===== config.mk =====
export PLATFORM = asap7
export DESIGN_NAME = fifo_nd
export DESIGN_NICKNAME = d
export VERILOG_FILES = /design/src/rtl/fifo_nd.sv
export SDC_FILE = /design/constraint.sdc
export NUM_CORES = 1
export LEC_CHECK = 0
export BUFFER_PORTS_ARGS = -buffer_cell BUFx2_ASAP7_75t_R
export CORE_UTILIZATION = 55
export CORNER = BC
export CTS_BUF_LIST = BUFx16f_ASAP7_75t_R
export DETAILED_ROUTE_END_ITERATION = 12
export PLACE_DENSITY = 0.75
export SYNTH_ARGS = -nofsm -noshare
export SYNTH_HDL_FRONTEND = slang
export SYNTH_SLANG_ARGS = --single-unit

===== constraint.sdc =====
# times in ps, capacitances in fF
create_clock -name CLK -period 290 [get_ports CLK]
set_input_delay 43.5 -clock CLK [delete_from_list [all_inputs] [get_ports CLK]]
set_output_delay 43.5 -clock CLK [all_outputs]
set_load 0.5 [all_outputs]

===== src/rtl/fifo_nd.sv =====
// fifo_nd -- parametrised single-clock FIFO with first-word-fall-through output.
//
// Parameters
//   WIDTH     data word width in bits (>= 1)
//   DEPTH     number of entries (>= 2, any value, not only powers of two)
//   AF_LEVEL  ALMOST_FULL  asserts when COUNT >= AF_LEVEL (1..DEPTH)
//   AE_LEVEL  ALMOST_EMPTY asserts when COUNT <= AE_LEVEL (0..DEPTH-1)
//
// Ports
//   CLK           clock, all state changes on the rising edge
//   RST           synchronous active-high reset, overrides every other input
//   D_IN          write data
//   ENQ / DEQ     enqueue / dequeue requests, sampled at the edge
//   CLR           synchronous flush, same effect as RST, priority over ENQ/DEQ
//   D_OUT         head-of-queue word, 0 while empty
//   EMPTY_N       1 = at least one entry held
//   FULL_N        1 = at least one free slot
//   COUNT         current occupancy
//   ALMOST_FULL   COUNT >= AF_LEVEL
//   ALMOST_EMPTY  COUNT <= AE_LEVEL
//   OVERFLOW      sticky: an ENQ was dropped while full
//   UNDERFLOW     sticky: a DEQ was issued while empty
//
// Every output is a flop; the next values are computed from the current
// registered state plus this cycle's requests, so no output has a
// combinational path from ENQ, DEQ or D_IN.
module fifo_nd #(
  parameter int WIDTH    = 8,
  parameter int DEPTH    = 16,
  parameter int AF_LEVEL = DEPTH - 2,
  parameter int AE_LEVEL = 2
) (
  input  logic                       CLK,
  input  logic                       RST,
  input  logic [WIDTH-1:0]           D_IN,
  input  logic                       ENQ,
  input  logic                       DEQ,
  input  logic                       CLR,
  output logic [WIDTH-1:0]           D_OUT,
  output logic                       EMPTY_N,
  output logic                       FULL_N,
  output logic [$clog2(DEPTH+1)-1:0] COUNT,
  output logic                       ALMOST_FULL,
  output logic                       ALMOST_EMPTY,
  output logic                       OVERFLOW,
  output logic                       UNDERFLOW
);

  localparam int PW = $clog2(DEPTH);
  localparam int CW = $clog2(DEPTH + 1);
  localparam logic [CW-1:0] CNT_FULL = CW'(DEPTH);
  localparam logic [CW-1:0] AF_CNT   = CW'(AF_LEVEL);
  localparam logic [CW-1:0] AE_CNT   = CW'(AE_LEVEL);

  logic [WIDTH-1:0] mem_r [DEPTH];
  logic [PW-1:0]    wp_r;
  logic [PW-1:0]    rp_r;
  logic [CW-1:0]    cnt_r;

  logic             is_full_s;
  logic             is_empty_s;
  logic             enq_acc_s;
  logic             deq_acc_s;
  logic             ovf_set_s;
  logic             unf_set_s;
  logic [PW-1:0]    wp_next_s;
  logic [PW-1:0]    rp_next_s;
  logic [CW-1:0]    cnt_next_s;
  logic [WIDTH-1:0] head_next_s;

  // Pointer increment with wrap at DEPTH-1 (DEPTH need not be a power of two).
  function automatic logic [PW-1:0] next_ptr(input logic [PW-1:0] p);
    if (p == PW'(DEPTH - 1)) begin
      return '0;
    end else begin
      return p + PW'(1);
    end
  endfunction

  // Request acceptance, error detection and next-state values.
  always_comb begin
    is_full_s   = (cnt_r == CNT_FULL);
    is_empty_s  = (cnt_r == '0);
    // A full FIFO still accepts a write when a read frees the head slot.
    enq_acc_s   = ENQ && (!is_full_s || DEQ);
    deq_acc_s   = DEQ && !is_empty_s;
    ovf_set_s   = ENQ && is_full_s && !DEQ;
    unf_set_s   = DEQ && is_empty_s;
    wp_next_s   = enq_acc_s ? next_ptr(wp_r) : wp_r;
    rp_next_s   = deq_acc_s ? next_ptr(rp_r) : rp_r;
    case ({enq_acc_s, deq_acc_s})
      2'b10:   cnt_next_s = cnt_r + CW'(1);
      2'b01:   cnt_next_s = cnt_r - CW'(1);
      default: cnt_next_s = cnt_r;
    endcase
    // The word being written becomes the head when nothing else remains
    // ahead of it; the array write has not landed yet, so bypass D_IN.
    if (cnt_next_s == '0) begin
      head_next_s = '0;
    end else if (enq_acc_s && (wp_r == rp_next_s)) begin
      head_next_s = D_IN;
    end else begin
      head_next_s = mem_r[rp_next_s];
    end
  end

  // Storage array write; contents are deliberately not reset.
  always_ff @(posedge CLK) begin
    if (!RST && !CLR && enq_acc_s) begin
      mem_r[wp_r] <= D_IN;
    end
  end

  // Pointers, occupancy, registered status outputs and sticky error flags.
  always_ff @(posedge CLK) begin
    if (RST || CLR) begin
      wp_r         <= '0;
      rp_r         <= '0;
      cnt_r        <= '0;
      D_OUT        <= '0;
      EMPTY_N      <= 1'b0;
      FULL_N       <= 1'b1;
      ALMOST_FULL  <= 1'b0;
      ALMOST_EMPTY <= 1'b1;
      OVERFLOW     <= 1'b0;
      UNDERFLOW    <= 1'b0;
    end else begin
      wp_r         <= wp_next_s;
      rp_r         <= rp_next_s;
      cnt_r        <= cnt_next_s;
      D_OUT        <= head_next_s;
      EMPTY_N      <= (cnt_next_s != '0);
      FULL_N       <= (cnt_next_s != CNT_FULL);
      ALMOST_FULL  <= (cnt_next_s >= AF_CNT);
      ALMOST_EMPTY <= (cnt_next_s <= AE_CNT);
      OVERFLOW     <= OVERFLOW | ovf_set_s;
      UNDERFLOW    <= UNDERFLOW | unf_set_s;
    end
  end

  assign COUNT = cnt_r;

endmodule


==> run metrics, run 1 <==
status finished, violations left; failing checks negative setup slack; worst endpoint data arrival time between 300 and 400 ps; Multi-input gate area 60.2 um^2; Req. time, crit path 331 ps; mapped cell area ~110 um^2; Tcrit/Tclk final 106%; Final Hold Violating Endpoints 0; Min-Delay Path Class in2reg; Clock Latency Late Sink between 40 and 50 ps; fill cell count roughly 960; Tmin final between 300 and 400 ps; Port Buf Inserts 31; Synth area leaders DFFHQNx1 41%, OA21x2 8.0%, AO21x1 7.9%; Final Core Density a little over three fifths; Initial Util 55.9%; critical path peak fanout 5; DRC violation count after routing 0; Worst-Margin Slew 69.2 ps; via count 7566; pwr dens ~18000 nW/um^2; final setup fails 8; Worst setup startpoint COUNT[3]; pin count of the biggest net entering global routing 21; M3 wire len ~1.2 mm; gr usage total between 10% and 20%; fraction of layout cells with a size suffix above 1 between 30% and 40%; cts repair resizes 0; unrepaired setup endpoints after global routing true; count of pins over their slew limit 0; Cells after Synth 818; hold slack 32.4 ps; Top FF cell, synth DFFHQNx1; WS Path Type reg2reg; final net count about 870; detailed placement HPWL approximately 1.6 mm; dominant cell type by area after synthesis DFFHQNx1; Die Y ~16 um; total clock sinks between 150 and 200; routability congestion estimate 0.601; routed vias/inst between 7 and 8; FF-to-FF Start COUNT[3]; DP Cell Count ~940; #FFs+latches synth roughly 160; CTS tree built; DR WL M4 260 um; CTS buffer count 17; 1st-iter DRT viols about 230; VDD IR max a little over 8 mV; Detail Route Antenna Nets 0; setup ws final -17.1 ps; Pre-Repair DR Iteration Count 4; syn_nets 832; top cell type's share of synthesized area approximately two fifths; Std-Cell Rows 52; vias in the first global route around 7000; leakage power 86.0 nW; number of max-cap violations 0; GRT Residual Overflow 0; first-pass GRT wire length 3.59 mm; Worst slew margin around 80%; Die Width ~16 um; Clock Root Buffer BUFx16f; Synth-to-Final Area Change 11.8%; Routed WL per cell approximately 2.4 um; Unique masters post-synth 44; Crit. End Element flip-flop; Avg Inst Size Synth roughly 0.14 um^2; maximum clock path buffer count 2; H-tree levels 4; Peak Freq about 3300 MHz; diode count 0; Pwr Total approximately 2.2 mW; min-delay src CLR; worst clock skew approximately 5 ps; Syn. warnings 1; fraction of registers with async set/reset 0%; final non-filler cell total 972; core area ~200 um^2; post-place setup slack -19.4 ps; critical path launch point type flip-flop; post-synthesis sequential area ratio ~41%; M2 WL between 800 and 900 um; Sequential Area around 45 um^2; I/O pins 32; final WL ~2.3 mm; Hold-fix buffers, CTS 0; die area 263 um^2; register clock-pin slew on the reported worst setup and hold paths around 10 ps
## layout by cell type, fill, tap and decap left out, types with 10 or more instances in the layout
cell type,n
NOR2x1,83
DFFHQNx1,154
BUFx3,32
OAI21x1,12
AND3x1,17
XNOR2x2,10
AO221x1,18
AO211x2,13
BUFx16f,18
AND2x2,28
BUFx2,31
OA21x2,87
AO21x1,101
NAND2x1,81
OR4x1,14
OA211x2,11
OA22x2,19
INVx1,42
## final cells by class
type / instances / area share (%)
multi-input cells: 566 / 48.3
well taps: 104 / 2.43
repair buffers: 71 / 5.00
clock buffers: 18 / 4.63
flip-flops and latches: 155 / 36.3
inverters: 44 / 1.59
clock inverters: 14 / 1.74
## through the flow
step | instance area (um^2) | TNS [ps]
2_1_floorplan | 111 | -213
3_3_place_gp | 116 | -77.8
3_5_place_dp | 116 | -140
4_1_cts | 125 | -126
5_1_grt | 125 | -161
6_report | 125 | -121
## registers in the layout (all words and copies together) (netlist names)
| name | count |
|---|---|
| ALMOST_FULL | 1 |
| ALMOST_EMPTY | 1 |
| mem_r | 128 |
| UNDERFLOW | 1 |
| rp_r | 4 |
| COUNT | 5 |
| D_OUT | 8 |
| FULL_N | 1 |
| wp_r | 4 |
| EMPTY_N | 1 |
| OVERFLOW | 1 |
## path summary, 6_finish.rpt
path	end	slack, ps	cells after the start
setup / recovery	D_OUT[6]	-17	11
setup reg to reg	D_OUT[6]	-17	11
hold / removal	wp_r[2]	32	3
hold reg to reg	mem_r[9][0]	45	2
## logic make-up after synthesis
family	after synthesis	share of synthesized area, %
compound gates	290	30.2
xor+xnor	14	2.05
fa+ha+maj	1	0.183
buf+inv	98	5.50
flops	155	40.6
simple gates	260	21.5
## critical path, cell delays in order, from the launching register on
cell,delay [ps]
DFFHQNx1,39
AND5x2,27
OR3x4,34
INVx3,7
FAx1,48
INVx1,10
AO32x1,23
NAND2x1,8
OA211x2,21
AND4x2,32
OAI21x1,16
OA211x2,33
## layer usage
metal  vias to the layer above  track usage, %  part of all wire, %
M7                           -               0                    0
M5                           0            2.85                  2.5
M3                         459            21.9                   50
M6                           0               0                    0
M1                        2935               -                    -
M2                        4122            24.6                   37
M4                          50            3.20                   11
## power by group
part / leakage, nW / internal [mW] / total (mW) / switching [mW]
sequential: 20.5 / 0.867 / 0.892 / 0.0245
combinational: 58.5 / 0.152 / 0.294 / 0.141
clock: 6.89 / 0.598 / 0.999 / 0.401
## repair_timing
item	CTS	global route
endpoints found under the setup margin	8	8
pin swaps	3	1
gates cloned	1	0
setup buffers	0	1
## cells in the mapped netlist, types with 6 or more instances
cell      number
AO31x2         7
OAI21x1       11
AND2x2        28
AND3x1        17
AO21x1       101
OR3x1          8
BUFx2         48
AOI22x1        6
AND4x1         8
NOR2x1        83
DFFHQNx1     155
INVx1         43
OR2x2          6
OA211x2       11
OA21x2        87
AO211x2       13
OR4x1         14
AO221x1       18
NAND2x1       81
AOI21x1        6
XNOR2x2       10
OA22x2        19
Note: power is estimated with default switching activity, not from simulation.
==> inputs of run 2 (changes only) <==
MAX_ROUTING_LAYER = M5   (was default)
==> run 2 against run 1 <==
The flow still finishes with violations (negative setup slack). Hold slack worse by 1.9 ps. Non-clock buffer count grew 1. Via count grew 0.67%. Combinational power barely moved. Cell count increased by 0.10%. Largest power group unchanged.
==> run metrics, run 2 (same netlist as run 1, synthesis figures left out) <==
Min-Delay Path Class in2reg (unchanged); final net count 870 (was 869); number of max-cap violations 0 (unchanged); Detail Route Antenna Nets 0 (unchanged); Die Width 16.2 um (unchanged); final non-filler cell total 973 (was 972); Peak Freq 3250 MHz (was 3260 MHz); WS Path Type reg2reg (unchanged); pwr dens 17800 nW/um^2 (was 17500 nW/um^2); Worst slew margin 78.3% (was 78.4%); worst clock skew 4.97 ps (was 5.02 ps); fraction of layout cells with a size suffix above 1 34.9% (was 34.8%); H-tree levels 4 (unchanged); Tcrit/Tclk final 106% (about the same); setup ws final -17.9 ps (was -17.1 ps); cell chain of the critical path AND5x2 -> OR3x4 -> INVx3 -> FAx1 -> INVx1 -> AO32x1 -> NAND2x1 -> OA211x2 -> AND4x2 -> OAI21x1 -> OA211x2 (unchanged); die area 263 um^2 (unchanged); DP Cell Count 938 (unchanged); fill cell count 998 (was 955); VDD IR max 8.24 mV (was 8.32 mV); Pwr Total 2.22 mW (was 2.18 mW); failing checks negative setup slack (unchanged); max FFs per register 128 (unchanged); Crit. End Element flip-flop (unchanged); Routed WL per cell 2.42 um (was 2.39 um); Port Buf Inserts 31 (unchanged); Req. time, crit path 331 ps (about the same); status finished, violations left (unchanged); Die Y 16.2 um (unchanged); most frequent cells in the layout 154 x DFFHQNx1, 101 x AO21x1, 87 x OA21x2 (unchanged); via count 7617 (was 7566); Final Core Density 62.5% (about the same); Multi-input gate area 60.2 um^2 (unchanged); Sequential Area 45.2 um^2 (unchanged); 1st-iter DRT viols 249 (was 227); top flop regs mem_r: 128 flops, D_OUT: 8 flops, COUNT: 5 flops (unchanged); most common cell after layout, fill and taps aside DFFHQNx1 (unchanged); DRC violation count after routing 0 (unchanged); worst endpoint data arrival time 349 ps (was 348 ps); CTS buffer count 17 (unchanged); Top reg by flops mem_r (unchanged); routed vias/inst 7.83 (was 7.78); first-pass GRT wire length 3.64 mm (was 3.59 mm); vias in the first global route 6892 (was 7011); critical path peak fanout 5 (unchanged); post-place setup slack -19.8 ps (was -19.4 ps); core area 199 um^2 (unchanged); Pre-Repair DR Iteration Count 4 (unchanged); most used cell along the critical path OA211x2 (unchanged); gr usage total 14.2% (was 10.8%); Clock Latency Late Sink 48 ps (was 47 ps); Synth-to-Final Area Change 11.9% (was 11.8%); routability congestion estimate 0.655 (was 0.601); detailed placement HPWL 1.64 mm (about the same); CTS tree built (unchanged); pin count of the biggest net entering global routing 21 (unchanged); critical path launch point type flip-flop (unchanged); Initial Util 55.9% (unchanged); I/O pins 32 (unchanged); maximum clock path buffer count 2 (unchanged); total clock sinks 155 (unchanged); unrepaired setup endpoints after global routing true (unchanged); Hold-fix buffers, CTS 0 (unchanged); GRT Residual Overflow 0 (unchanged); leakage power 86.3 nW (was 86.0 nW); final setup fails 9 (was 8); Final Hold Violating Endpoints 0 (unchanged); count of pins over their slew limit 0 (unchanged); Worst-Margin Slew 69.3 ps (was 69.2 ps); final WL 2.36 mm (was 2.32 mm); diode count 0 (unchanged); Clock Root Buffer BUFx16f (unchanged); sum of negative setup slack -131 ps (was -121 ps); Std-Cell Rows 52 (unchanged); Tmin final 308 ps (was 307 ps); cell at the slowest stage of the critical path FAx1 (unchanged); slowest stage delay, CP 49 ps (was 48 ps); register clock-pin slew on the reported worst setup and hold paths 11 ps (was 10 ps)
## run 2: cell type report
class                   count  share of cell area (%)
clock buffers              19                    4.89
flip-flops and latches    155                    36.3
clock inverters            13                    1.51
multi-input cells         566                    48.3
inverters                  44                    1.59
well taps                 104                    2.43
repair buffers             72                    5.06
## run 2: timing repair
action,in CTS,in global routing
pin swaps,3,1
resized for setup,0,0
endpoints found under the setup margin,8,9
setup buffers,1,1
cloned,1,0
## run 2: stage by stage
stage,area [um^2],hold WS [ps]
after floorplan,111,43.3
after global placement,116,44.3
after detailed placement,116,44.7
after CTS,125,25.1
after global routing,125,29.8
final,125,30.5
## run 2: final timing paths
check,cells past startpoint,slack [ps],to,startpoint
setup reg to reg,11,-18,D_OUT[3],COUNT[3]
hold reg to reg,2,45,mem_r[5][1],mem_r[5][1]
setup / recovery,11,-18,D_OUT[3],COUNT[3]
hold / removal,3,31,wp_r[1],CLR
## run 2: metal layers
layer  GRT usage (%)  vias to the layer above  wire [um]
M5              2.36                        0         45
M7                 -                        -          0
M2              25.8                     4164        910
M1                 -                     2937          -
M6                 -                        0          0
M3              22.4                      476       1170
M4              2.35                       40        231
## run 2: worst max-delay path, delay by kind of cell, from the launching register on
family,cells,cell delay [ps]
AND/OR/NAND/NOR,4,100
buffers and inverters,2,17
adder cells (fa/ha/maj),1,49
AO/OA/AOI/OAI,4,93
flip-flops,1,39
## run 2: report_power, final
part	leakage, nW	internal, mW	switching, mW
combinational	58.6	0.153	0.141
sequential	20.5	0.867	0.0251
clock	7.17	0.628	0.403
total	86.3	1.65	0.569
==> inputs of run 3 (changes only) <==
PLACE_DENSITY = 0.72   (was 0.75)
REMOVE_ABC_BUFFERS = 1   (was default)
clock period = 398 ps   (was 290 ps; I/O delays follow)
==> run 3 against run 2 <==
The run now ends clean. Sequential share of layout area up 1.6 points. Cell count shrank 3.9%. Largest power group unchanged. Routed wire length rose by 1.7%. Core utilization shrank 2.7 points. Non-clock buffer count is 35 lower.
==> run metrics, run 3 (same netlist as run 1, synthesis figures left out) <==
status completed (was finished, violations left); worst clock skew 5.54 ps (was 4.97 ps); vias in the first global route 6940 (was 6892); first-pass GRT wire length 3.68 mm (was 3.64 mm); min-delay src mem_r[9][1] (was CLR); maximum clock path buffer count 2 (unchanged); Hold-fix buffers, CTS 0 (unchanged); max FFs per register 128 (unchanged); CTS tree built (unchanged); Final Hold Violating Endpoints 0 (unchanged); Pre-Repair DR Iteration Count 4 (unchanged); most common cell after layout, fill and taps aside DFFHQNx1 (unchanged); Std-Cell Rows 52 (unchanged); Pwr Total 1.51 mW (was 2.22 mW); via count 7435 (was 7617); final net count 834 (was 870); pwr dens 12700 nW/um^2 (was 17800 nW/um^2); DR WL M4 187 um (was 231 um); H-tree levels 4 (unchanged); gr usage total 14.4% (was 14.2%); Synth-to-Final Area Change 7.08% (was 11.9%); I/O pins 32 (unchanged); sum of negative setup slack 0 ps (was -131 ps); CTS buffer count 17 (unchanged); Worst-Margin Slew 134 ps (was 69.3 ps); Detail Route Antenna Nets 0 (unchanged); setup bufs post-CTS 0 (was 1); final non-filler cell total 935 (was 973); cts repair resizes 0 (unchanged); Initial Util 55.9% (unchanged); Min-Delay Path Class reg2reg (was in2reg); WS Path Type reg2reg (unchanged); Clock Root Buffer BUFx16f (unchanged); routability congestion estimate 0.654 (was 0.655); unrepaired setup endpoints after global routing false (was true); Crit. End Element flip-flop (unchanged); hold slack 45.2 ps (was 30.5 ps); DRC violation count after routing 0 (unchanged); critical path peak fanout 9 (was 5); most frequent cells in the layout 155 x DFFHQNx1, 101 x AO21x1, 87 x OA21x2 (was 154 x DFFHQNx1, 101 x AO21x1, 87 x OA21x2); leakage power 79.3 nW (was 86.3 nW); Peak Freq 2840 MHz (was 3250 MHz); top flop regs mem_r: 128 flops, D_OUT: 8 flops, COUNT: 5 flops (unchanged); total clock sinks 155 (unchanged); Die Width 16.2 um (unchanged); Req. time, crit path 438 ps (was 331 ps); Clock Latency Late Sink 48 ps (about the same); GRT Residual Overflow 0 (unchanged); count of pins over their slew limit 0 (unchanged); FF-to-FF Start COUNT[2] (was COUNT[3]); M3 wire len 1.19 mm (was 1.17 mm); Worst slew margin 58.0% (was 78.3%); Top reg by flops mem_r (unchanged); final setup fails 0 (was 9); fraction of layout cells with a size suffix above 1 31.5% (was 34.9%); Tcrit/Tclk final 88.6% (was 106%); Worst setup startpoint COUNT[2] (was COUNT[3]); diode count 0 (unchanged); Die Y 16.2 um (unchanged); final WL 2.40 mm (was 2.36 mm); detailed placement HPWL 1.68 mm (was 1.64 mm); Tmin final 353 ps (was 308 ps); Port Buf Inserts 31 (unchanged); DP Cell Count 905 (was 938); Routed WL per cell 2.56 um (was 2.42 um); routed vias/inst 7.95 (was 7.83); post-place setup slack 47.8 ps (was -19.8 ps); number of max-cap violations 0 (unchanged); pin count of the biggest net entering global routing 21 (unchanged); core area 199 um^2 (unchanged); setup ws final 45.3 ps (was -17.9 ps); register clock-pin slew on the reported worst setup and hold paths 12 ps (was 11 ps); die area 263 um^2 (unchanged); VDD IR max 5.43 mV (was 8.24 mV); 1st-iter DRT viols 205 (was 249); worst endpoint data arrival time 393 ps (was 349 ps); M2 WL 950 um (was 910 um); critical path launch point type flip-flop (unchanged)
## run 3: changes by cell type in the layout (fill, tap and decap cells not counted), sizes merged
cell	previous run	this run
BUF	91	54
INV	54	57
CKINVDC	3	0
OAI21	12	11
## run 3: worst paths after layout
check,end,slack [ps],depth (start not counted)
worst min register to register,mem_r[9][1],45,2
worst max register to register,D_OUT[2],45,11
worst min-delay path,mem_r[9][1],45,2
worst max-delay path,D_OUT[2],45,11
## run 3: final cells by class
class / count / area [um^2]
Fill cell: 1000 / 80.1
Inverter: 44 / 1.95
Tap cell: 104 / 3.03
Clock buffer: 17 / 5.45
Clock inverter: 13 / 0.787
Sequential cell: 155 / 45.2
Timing Repair Buffer: 37 / 2.78
Multi-Input combinational cell: 565 / 60.1
## run 3: metrics by stage
| step | cell area (um^2) | util [%] |
|---|---|---|
| global placement | 113 | 56.7 |
| floorplan | 107 | - |
| detailed placement | 113 | 56.7 |
| finish | 119 | 59.8 |
| CTS | 119 | 59.8 |
| global route | 119 | 59.8 |
## run 3: worst max-delay path, cell delays in order (launching register included)
cell,delay [ps]
DFFHQNx1,53
AND5x2,33
OR3x4,35
INVx1,11
FAx1,54
INVx1,9
AO32x1,24
NAND2x1,8
OA211x2,26
AND4x2,30
OAI21x1,21
OA211x2,37
## run 3: layer usage
layer | GRT usage [%] | part of all wire (%)
M2 | 25.3 | 40
M3 | 22.7 | 50
M4 | 3.05 | 7.8
M5 | 2.71 | 2.7
M6 | - | 0
M7 | - | 0
## run 3: power breakdown
part | total [mW] | internal (mW) | leakage, nW | switching, mW
sequential | 0.652 | 0.633 | 20.5 | 0.0192
combinational | 0.204 | 0.102 | 52.8 | 0.102
clock | 0.658 | 0.400 | 6.00 | 0.258
